===== config.mk =====
export PLATFORM = ihp-sg13g2
export DESIGN_NAME = alu_mul_sequencer
export DESIGN_NICKNAME = d
export VERILOG_FILES = /design/src/rtl/alu_mul_sequencer_pkg.sv /design/src/rtl/alu_mul_sequencer.sv
export SDC_FILE = /design/constraint.sdc
export NUM_CORES = 1
export LEC_CHECK = 0
export ABC_AREA = 0
export BUFFER_PORTS_ARGS = -buffer_cell sg13g2_buf_1
export CORE_MARGIN = 22
export CORE_UTILIZATION = 60
export CTS_BUF_LIST = sg13g2_buf_2
export DETAILED_ROUTE_END_ITERATION = 7
export PLACE_DENSITY = 0.93
export SYNTH_ARGS = -nofsm -noshare
export SYNTH_HDL_FRONTEND = slang
export SYNTH_SLANG_ARGS = --single-unit

===== constraint.sdc =====
create_clock -name clk -period 2.75 [get_ports clk]
set_clock_uncertainty 0.15 [all_clocks]
set_input_delay 0.4125 -clock clk [delete_from_list [all_inputs] [get_ports clk]]
set_output_delay 0.4125 -clock clk [all_outputs]
set_load 0.005 [all_outputs]

===== src/rtl/alu_mul_sequencer_pkg.sv =====
// Shared definitions for the shift-and-add multiply sequencer:
// ALU opcodes and the controller state encoding.
package alu_mul_sequencer_pkg;

  localparam logic [2:0] ALUOP_FORWARD = 3'b000;
  localparam logic [2:0] ALUOP_ADD     = 3'b001;
  localparam logic [2:0] ALUOP_AND     = 3'b010;
  localparam logic [2:0] ALUOP_OR      = 3'b011;

  typedef enum logic [2:0] {
    ST_IDLE,
    ST_EVAL,
    ST_ADD,
    ST_WB,
    ST_SHIFT,
    ST_DONE
  } state_t;

endpackage


===== src/rtl/alu_mul_sequencer.sv =====
// Multi-cycle unsigned 8x8 multiplier (low 8 bits + overflow) that borrows
// the external ALU for every addition. It walks the multiplier LSB first,
// adding the shifted multiplicand for each set bit, and stops as soon as
// no set multiplier bits remain.
module alu_mul_sequencer
  import alu_mul_sequencer_pkg::*;
(
  input  logic       clk,
  input  logic       reset,
  input  logic       start,
  input  logic [7:0] operand_a,
  input  logic [7:0] operand_b,
  input  logic [7:0] alu_result,
  output logic [7:0] alu_data1,
  output logic [7:0] alu_data2,
  output logic [2:0] alu_select,
  output logic       busy,
  output logic       done,
  output logic [7:0] product,
  output logic       overflow
);

  state_t     state;
  logic [7:0] mcand;
  logic [7:0] mplier;
  logic [7:0] acc;
  logic       ovf;
  logic       lost;

  // Controller: state, datapath registers and all registered outputs.
  // The ALU drive is set on entry to ADD and held through WB, so the ALU
  // sees stable operands for a full cycle before its result is captured.
  always_ff @(posedge clk) begin
    if (reset) begin
      state      <= ST_IDLE;
      mcand      <= 8'd0;
      mplier     <= 8'd0;
      acc        <= 8'd0;
      ovf        <= 1'b0;
      lost       <= 1'b0;
      busy       <= 1'b0;
      done       <= 1'b0;
      overflow   <= 1'b0;
      alu_data1  <= 8'd0;
      alu_data2  <= 8'd0;
      alu_select <= ALUOP_FORWARD;
    end else begin
      done <= 1'b0;
      case (state)
        ST_IDLE, ST_DONE: begin
          if (start) begin
            mcand    <= operand_a;
            mplier   <= operand_b;
            acc      <= 8'd0;
            ovf      <= 1'b0;
            lost     <= 1'b0;
            overflow <= 1'b0;
            busy     <= 1'b1;
            state    <= ST_EVAL;
          end else begin
            state <= ST_IDLE;
          end
        end
        ST_EVAL: begin
          if (mplier == 8'd0) begin
            busy     <= 1'b0;
            done     <= 1'b1;
            overflow <= ovf;
            state    <= ST_DONE;
          end else if (mplier[0]) begin
            alu_data1  <= acc;
            alu_data2  <= mcand;
            alu_select <= ALUOP_ADD;
            state      <= ST_ADD;
          end else begin
            state <= ST_SHIFT;
          end
        end
        ST_ADD: begin
          state <= ST_WB;
        end
        ST_WB: begin
          acc        <= alu_result;
          ovf        <= ovf | (alu_result < acc) | lost;
          alu_data1  <= 8'd0;
          alu_data2  <= 8'd0;
          alu_select <= ALUOP_FORWARD;
          state      <= ST_SHIFT;
        end
        ST_SHIFT: begin
          mcand  <= mcand << 1;
          lost   <= lost | mcand[7];
          mplier <= mplier >> 1;
          state  <= ST_EVAL;
        end
        default: begin
          state <= ST_IDLE;
        end
      endcase
    end
  end

  assign product = acc;

endmodule


==> impl_metrics.tcl, run 1 <==
set metrics [dict create \
    status "finished clean" \
    cts_tree "done" \
    path_common_cell "buf_1" \
    drtIter0Drc 165 \
    die_height_um 131 \
    start_util_pct 62.8 \
    yosys_warnings 1 \
    synth_top_area_share_pct 53.2 \
    power_density_nw_per_um2 269 \
    ant_nets 0 \
    rsz0062_at_grt "no" \
    cp-startpoint "state[1]$_SDFF_PP0_" \
    core_area_um2 7190 \
    yosys.cell_types.count 29 \
    slew_headroom_pct 85.7 \
    seqCellArea_um2 2400 \
    wirelength_um 8770 \
    grt_antenna_before_repair 0 \
    reg2reg_to "mcand[3]$_SDFFE_PP0P_" \
    clkSinkCount 49 \
    area_growth_syn_to_layout_pct 17.3 \
    multiInputGateArea_um2 1790 \
    nFillCells 324 \
    diodes 0 \
    maxCapViolCount 0 \
    crit_cells 7 \
    crit_chain "inv_2, buf_1, and4_1, buf_1, buf_1, a221oi_1, nor3_1" \
    placed_area_um2 5170 \
    portBuffers 54 \
    path_clk_slew_ps 80 \
    clock_path_buffers 2 \
    cp.required_ps 2730 \
    maxSlewViolCount 0 \
    grt_pass1_vias 2193 \
    hold_buffers 0 \
    hold_violations 0 \
    finalInstanceArea_um2 5290 \
    dpl.hpwl_um 7080 \
    drv_fanout 0 \
    fmax_mhz 595 \
    critPathKind "flop to flop" \
    start_kind "flop" \
    final.period_utilization_pct 61.2 \
    grt_overflow 0 \
    path_buf_inv 4 \
    r2r_setup_slack_ps 1070 \
    dieWidth_um 131 \
    h-tree-depth 3 \
    tapCellCount 0 \
    finalSetupViolations 0 \
    max_stage_delay_ps 260 \
    grt_pass1_wl_um 13800 \
    crit_fanout 8 \
    worstRegToRegCells 7 \
    drtPass1Iterations 4 \
    rows 22 \
    arrival_ps 1660 \
    rr_startpoint "state[1]$_SDFF_PP0_" \
    synth_largest_area_cell "dfrbpq_1" \
    globalplace.congestion 0.512 \
    final_common_cell "buf_1" \
    finalNetCount 415 \
    tns_ps 0 \
    leakage_nw 141 \
    cts_resized 0 \
    postSynthCellCount 270 \
    clk_latency_ps 270 \
    wl_per_cell_um 22.3 \
    die_area_um2 17100 \
    ys_seq_elements 49 \
    worst_setup_path_end_kind "flop" \
    syn_avg_cell_area_um2 16.7 \
    vias 2259 \
    pin_count 57 \
    tightest_slew_ps 360 \
    ir_drop_mv 2.79 \
    synth.area.top_cells "dfrbpq_1, a21oi_1, a221oi_1" \
    vias_per_cell 5.75 \
    yosysSeqAreaShare_pct 53.2 \
    cts-buffers-inserted 9 \
    route.detailed.drc 0 \
    hp-class "flop to flop" \
    critPathTopFamily "buffers and inverters" \
    layout_common_cells "buf_1, dfrbpq_1, tiehi" \
    crit_end "mcand[3]$_SDFFE_PP0P_" \
    period_minus_slack_ps 1680 \
    syn_area_um2 4510 \
    grt_max_degree 9 \
    slowest_stage "dfrbpq_1" \
    cts_setup_buffers 0 \
    root_buffer "buf_2" \
    grt_usage_pct 7.15 \
    drive_gt1_share_pct 4.33 \
]
-- tightest hold or removal path, stage by stage, from the launching register on --
cell and delay [ps]:
dfrbpq_1 190, nand2_1 30, a21oi_1 50
-- per-stage QoR --
| step | hold WS, ps | instances | total power [mW] | utilization, % | worst slack [ps] |
|---|---|---|---|---|---|
| 6_report | 153 | 393 | 1.42 | 73.7 | 1070 |
| 5_1_grt | 146 | 393 | 1.47 | 73.7 | 974 |
| 4_1_cts | 152 | 393 | 1.43 | 73.7 | 1100 |
| 3_5_place_dp | 136 | 377 | 1.22 | 72.0 | 1130 |
| 3_3_place_gp | 135 | 377 | 1.21 | 72.0 | 1240 |
| 2_1_floorplan | 114 | 319 | 1.19 | - | 1570 |
-- sequential cells by signal (all words and copies together) (netlist names) --
register and count:
alu_data1 8, alu_data2 8, alu_select 1, busy 1, done 1, lost 1
mcand 8, mplier 8, overflow 1, ovf 1, product 8, state 3
-- per-layer routing --
| metal | up-vias | routed length, µm | global-route usage [%] |
|---|---|---|---|
| Metal4 | 0 | 412 | 0.108 |
| Metal5 | - | 0 | 0 |
| Metal1 | 1172 | - | - |
| Metal2 | 995 | 4470 | 18.7 |
| Metal3 | 92 | 3890 | 10.8 |
-- synthesized netlist by cell type --
master	instances
nand3_1	24
nand2b_2	1
buf_2	5
inv_2	1
dfrbpq_1	49
nor4_2	2
a21o_1	1
nand4_1	2
nor2b_2	1
nor3_1	18
inv_1	6
nand2_2	2
and2_1	16
tielo	1
buf_4	1
and4_1	1
o21ai_1	6
nor2_1	20
nand2_1	32
tiehi	1
nor2_2	1
a22oi_1	1
a221oi_1	17
nor2b_1	4
buf_8	6
nand2b_1	8
a21oi_1	33
nand3b_1	1
buf_1	9
-- kinds of logic (layout without fill, tap and decap cells) --
group                  count (synthesis)  count (layout)  share of synthesized area, %
AO/OA/AOI/OAI                         58              58                          13.8
buffers and inverters                 28             102                          6.80
flip-flops                            49              49                          53.2
other                                  2              51                         0.322
AND/OR/NAND/NOR                      133             133                          25.8
-- where the power goes --
| group | switching (mW) | internal (mW) |
|---|---|---|
| combinational | 0.0957 | 0.0652 |
| sequential | 0.0274 | 1.01 |
| clock | 0.150 | 0.0727 |
-- worst min path at each step --
stage | start | endpoint | slack [ps] | depth (start not counted)
2_1_floorplan | lost$_SDFFE_PP0P_ | lost$_SDFFE_PP0P_ | 110 | 2
3_3_place_gp | overflow$_SDFFE_PP0P_ | overflow$_SDFFE_PP0P_ | 140 | 2
3_5_place_dp | overflow$_SDFFE_PP0P_ | overflow$_SDFFE_PP0P_ | 140 | 2
4_1_cts | operand_a[0] | mcand[0]$_SDFFE_PP0P_ | 150 | 3
5_1_grt | operand_a[0] | mcand[0]$_SDFFE_PP0P_ | 150 | 3
6_report | overflow$_SDFFE_PP0P_ | overflow$_SDFFE_PP0P_ | 150 | 2
-- area by class of cell --
cell class / count / area share (%)
Multi-Input combinational cell: 191 / 33.8
Inverter: 7 / 0.754
Sequential cell: 49 / 45.4
Clock buffer: 9 / 1.54
Timing Repair Buffer: 79 / 10.8
Tie cell: 51 / 6.99
Clock inverter: 7 / 0.720
Note: power is estimated with default switching activity, not from simulation.
==> inputs of run 2 (changes only) <==
Settings changed: CORE_UTILIZATION 60 to 51, PLACE_DENSITY 0.93 to 0.85.
Clock period 2.75 ns to 1.4 ns, I/O delays scaled along.
==> impl_metrics.tcl, run 2 (synthesis results as in run 1) <==
set metrics [dict create \
    tightest_slew_ps 342 \
    vias 2346 \
    layout_common_cells "buf_1, tiehi, dfrbpq_1" \
    root_buffer "buf_2" \
    wl_per_cell_um 22.2 \
    ir_drop_mv 5.95 \
    drtPass1Iterations 4 \
    maxCapViolCount 0 \
    p_sw_share_pct 19.4 \
    die_area_um2 19100 \
    ant_nets 0 \
    tapCellCount 0 \
    power_mw 2.85 \
    seqPwrFrac_pct 71.7 \
    power_frac_comb_pct 12.7 \
    grt_pass1_vias 2344 \
    grt_usage_pct 6.83 \
    cts_tree "done" \
    p_switching_mw 0.552 \
    core_area_um2 8490 \
    finalNetCount 441 \
    final.period_utilization_pct 92.7 \
    die_height_um 138 \
    crit_chain "nand2b_1, nand4_1, buf_2, buf_2, buf_1, and2_1, a221oi_1, nor3_1" \
    clkSinkCount 49 \
    grt_pass1_wl_um 14600 \
    finalSetupViolations 0 \
    period_minus_slack_ps 1300 \
    rows 24 \
    tns_ps 0 \
    start_util_pct 53.1 \
    vias_per_cell 5.60 \
    drive_gt1_share_pct 5.73 \
    drv_fanout 0 \
    path_common_cell "buf_2" \
    cp-startpoint "state[0]$_SDFF_PP0_" \
    grt_antenna_before_repair 0 \
    hold_violations 0 \
    status "finished clean" \
    grt_overflow 0 \
    nFillCells 424 \
    rr_startpoint "state[0]$_SDFF_PP0_" \
    hold_start "operand_b[5]" \
    hp-class "input port to flop" \
    route.detailed.drc 0 \
    rsz0062_at_grt "no" \
    cp.required_ps 1410 \
    arrival_ps 1310 \
    area_growth_syn_to_layout_pct 25.1 \
    diodes 0 \
    internal_power_mw 2.30 \
    power_density_nw_per_um2 505 \
    max_stage_delay_ps 240 \
    portBuffers 54 \
    critPathKind "flop to flop" \
    r2r_setup_slack_ps 100 \
    slowest_stage "dfrbpq_2" \
    drtIter0Drc 170 \
    final_common_cell "buf_1" \
    grt_max_degree 9 \
    leakage_nw 202 \
    maxSlewViolCount 0 \
    globalplace.congestion 0.494 \
    dieWidth_um 138 \
    cts-buffers-inserted 9 \
    p_clk_share_pct 15.7 \
    dpl.hpwl_um 7250 \
    path_clk_slew_ps 80 \
    clk_latency_ps 270 \
    wirelength_um 9320 \
    pin_count 57 \
    fin_util_pct 66.5 \
    clock_path_buffers 2 \
    worst_setup_path_end_kind "flop" \
    slew_headroom_pct 86.4 \
    crit_fanout 8 \
    start_kind "flop" \
    fmax_mhz 770 \
    h-tree-depth 3 \
]
run 2: changes by cell type in the layout (fill, tap and decap cells not counted), sizes merged:
cell and delta:
buf +10, dlygate4sd3 +16
run 2: power groups by stage:
| stage | registers [mW] | logic (mW) | clock network, mW |
|---|---|---|---|
| after global routing | 2.04 | 0.395 | 0.516 |
| final | 2.04 | 0.361 | 0.447 |
| after CTS | 2.04 | 0.342 | 0.469 |
| after global placement | 2.08 | 0.307 | 0 |
| after floorplan | 2.06 | 0.264 | 0 |
| after detailed placement | 2.08 | 0.319 | 0 |
run 2: worst paths after layout:
kind / endpoint / cells past startpoint
setup reg to reg: mplier[4]$_SDFFE_PP0P_ / 8
hold reg to reg: alu_data2[4]$_SDFFE_PP0P_ / 2
setup / recovery: mplier[4]$_SDFFE_PP0P_ / 8
hold / removal: mplier[5]$_SDFFE_PP0P_ / 3
run 2: layer usage:
metal	routed length, µm	part of all wire, %	GRT usage [%]
Metal2	5030	54	18.3
Metal3	3770	40	9.72
Metal4	524	5.6	0.438
Metal5	0	0	0
run 2: what timing repair did:
item | 4_1_cts | 5_1_grt
setup endpoints to repair | 0 | 13
hold buffers | 13 | 3
resized for setup | 0 | 3
setup buffers | 0 | 2
hold endpoints to repair | 13 | 5
run 2: area by class of cell:
type / instances / area [µm²] / share of cell area, %
Sequential cell: 49 / 2400 / 42.6
Tie cell: 51 / 370 / 6.56
Inverter: 7 / 39.9 / 0.707
Clock buffer: 9 / 81.6 / 1.45
Timing Repair Buffer: 105 / 922 / 16.3
Multi-Input combinational cell: 191 / 1790 / 31.7
Clock inverter: 7 / 38.1 / 0.675
run 2: worst max-delay path: cells and delay by family (launching register included):
| family | cells | cell delay, ps |
|---|---|---|
| AOI/OAI and AO/OA | 1 | 100 |
| DFF | 1 | 240 |
| and+or+nand+nor | 4 | 380 |
| buffers and inverters | 3 | 320 |
run 2: stage by stage:
step | setup WS, ps | cells | area, µm² | hold slack, ps
2_1_floorplan | 286 | 319 | 4870 | 114
3_3_place_gp | 140 | 385 | 5240 | 136
3_5_place_dp | 24.3 | 385 | 5240 | 144
4_1_cts | 20.2 | 414 | 5570 | 3.03
5_1_grt | 21.6 | 419 | 5640 | 3.66
6_report | 102 | 419 | 5640 | 22.7
==> inputs of run 3 (changes only) <==
Settings changed: CORE_ASPECT_RATIO set to 1.2.
==> impl_metrics.tcl, run 3 (synthesis results as in run 1) <==
set metrics [dict create \
    worst_setup_path_end_kind "flop" \
    rr_startpoint "state[1]$_SDFF_PP0_" \
    period_minus_slack_ps 1290 \
    multiInputGateArea_um2 1790 \
    hold_end "mcand[3]$_SDFFE_PP0P_" \
    dpl.hpwl_um 7350 \
    seqPwrFrac_pct 71.7 \
    dieWidth_um 130 \
    core_area_um2 8720 \
    crit_fanout 8 \
    rsz0062_at_grt "no" \
    grt_usage_pct 6.88 \
    critPathKind "flop to flop" \
    power_density_nw_per_um2 510 \
    rows 27 \
    wirelength_um 9510 \
    critPathTopFamily "buffers and inverters" \
    grt_pass1_vias 2296 \
    drtIter0Drc 127 \
    area_growth_syn_to_layout_pct 23.7 \
    portBuffers 54 \
    arrival_ps 1300 \
    seqCellArea_um2 2400 \
    power_mw 2.85 \
    path_buf_inv 3 \
    tightest_slew_ps 363 \
    nFillCells 465 \
    leakage_nw 216 \
    final_common_cell "buf_1" \
    drv_fanout 0 \
    internal_power_mw 2.29 \
    maxSlewViolCount 0 \
    wl_per_cell_um 23.1 \
    p_sw_share_pct 19.5 \
    power_frac_comb_pct 12.5 \
    die_height_um 147 \
    slowest_stage "dfrbpq_1" \
    route.detailed.drc 0 \
    grt_overflow 0 \
    tapCellCount 0 \
    reg2reg_to "mcand[5]$_SDFFE_PP0P_" \
    clkSinkCount 49 \
    fmax_mhz 775 \
    root_buffer "buf_2" \
    worstRegToRegCells 7 \
    tns_ps 0 \
    maxCapViolCount 0 \
    finalSetupViolations 0 \
    clk_latency_ps 270 \
    crit_chain "inv_2, nand4_1, buf_2, buf_1, and2_1, a221oi_1, nor3_1" \
    hold_start "operand_a[3]" \
    p_switching_mw 0.554 \
    ant_nets 0 \
    cts_setup_buffers 0 \
    path_clk_slew_ps 70 \
    p_clk_share_pct 15.8 \
    die_area_um2 19100 \
    r2r_setup_slack_ps 110 \
    grt_max_degree 9 \
    h-tree-depth 3 \
    vias 2300 \
    grt_pass1_wl_um 14700 \
    cp.required_ps 1410 \
    layout_common_cells "buf_1, tiehi, dfrbpq_1" \
    hold_depth 3 \
    crit_cells 7 \
    diodes 0 \
    status "finished clean" \
    start_kind "flop" \
    globalplace.congestion 0.543 \
    cts_tree "done" \
    clock_path_buffers 2 \
    start_util_pct 51.7 \
    grt_antenna_before_repair 0 \
    drtPass1Iterations 4 \
    finalNetCount 434 \
    drive_gt1_share_pct 5.58 \
    slew_headroom_pct 85.5 \
    cts-buffers-inserted 9 \
    vias_per_cell 5.58 \
    final.period_utilization_pct 92.2 \
    hp-class "input port to flop" \
    max_stage_delay_ps 270 \
    pin_count 57 \
    hold_violations 0 \
    ir_drop_mv 4.67 \
]
## run 3: cell types whose count changed in the layout (fill, tap and decap cells not counted), sizes merged
cell | previous run | this run
buf | 98 | 92
dlygate4sd3 | 16 | 15
## run 3: how the worst max path moves through the flow
stage	start	to	slack, ps
after global routing	state[1]$_SDFF_PP0_	overflow$_SDFFE_PP0P_	6
after global placement	state[2]$_SDFF_PP0_	mcand[1]$_SDFFE_PP0P_	160
final	state[1]$_SDFF_PP0_	mcand[5]$_SDFFE_PP0P_	110
after floorplan	state[2]$_SDFF_PP0_	mplier[4]$_SDFFE_PP0P_	290
after detailed placement	state[2]$_SDFF_PP0_	mcand[5]$_SDFFE_PP0P_	90
after CTS	state[0]$_SDFF_PP0_	mcand[5]$_SDFFE_PP0P_	50
## run 3: timing repair
action / in CTS / in global routing
hold buffers: 11 / 4
endpoints found under the setup margin: 0 / 7
endpoints found under the hold margin: 11 / 4
gates resized for setup: 0 / 4
## run 3: power groups by stage
stage / registers, mW / logic [mW] / clock network, mW
floorplan: 2.06 / 0.264 / 0
global placement: 2.08 / 0.307 / 0
detailed placement: 2.08 / 0.320 / 0
CTS: 2.04 / 0.340 / 0.467
global route: 2.04 / 0.391 / 0.514
finish: 2.04 / 0.355 / 0.449
## run 3: area by class of cell
type / count / area share [%]
clock buffers: 9 / 1.46
clock inverters: 7 / 0.683
inverters: 7 / 0.716
multi-input cells: 191 / 32.1
flip-flops and latches: 49 / 43.1
tie cells: 51 / 6.64
repair buffers: 98 / 15.3
## run 3: tightest hold or removal path, cell delays in order
cell	delay, ps
buf_1	50
a221oi_1	100
nor3_1	50
## run 3: routing by layer
| metal | vias to the layer above | wire length, µm | track usage (%) |
|---|---|---|---|
| Metal1 | 1208 | - | - |
| Metal2 | 1043 | 5230 | 18.6 |
| Metal3 | 49 | 4030 | 10.1 |
| Metal4 | 0 | 246 | 0 |
| Metal5 | - | 0 | 0 |
## run 3: stage by stage
| stage | hold slack, ps | std cells | utilization, % | setup WS [ps] | cell area (µm²) |
|---|---|---|---|---|---|
| 6_report | 24.7 | 412 | 64.0 | 110 | 5580 |
| 5_1_grt | 2.05 | 412 | 64.0 | 5.71 | 5580 |
| 4_1_cts | 2.34 | 408 | 63.1 | 54.1 | 5500 |
| 3_5_place_dp | 143 | 381 | 59.7 | 88.6 | 5210 |
| 3_3_place_gp | 132 | 381 | 59.7 | 164 | 5210 |
| 2_1_floorplan | 114 | 319 | - | 286 | 4870 |
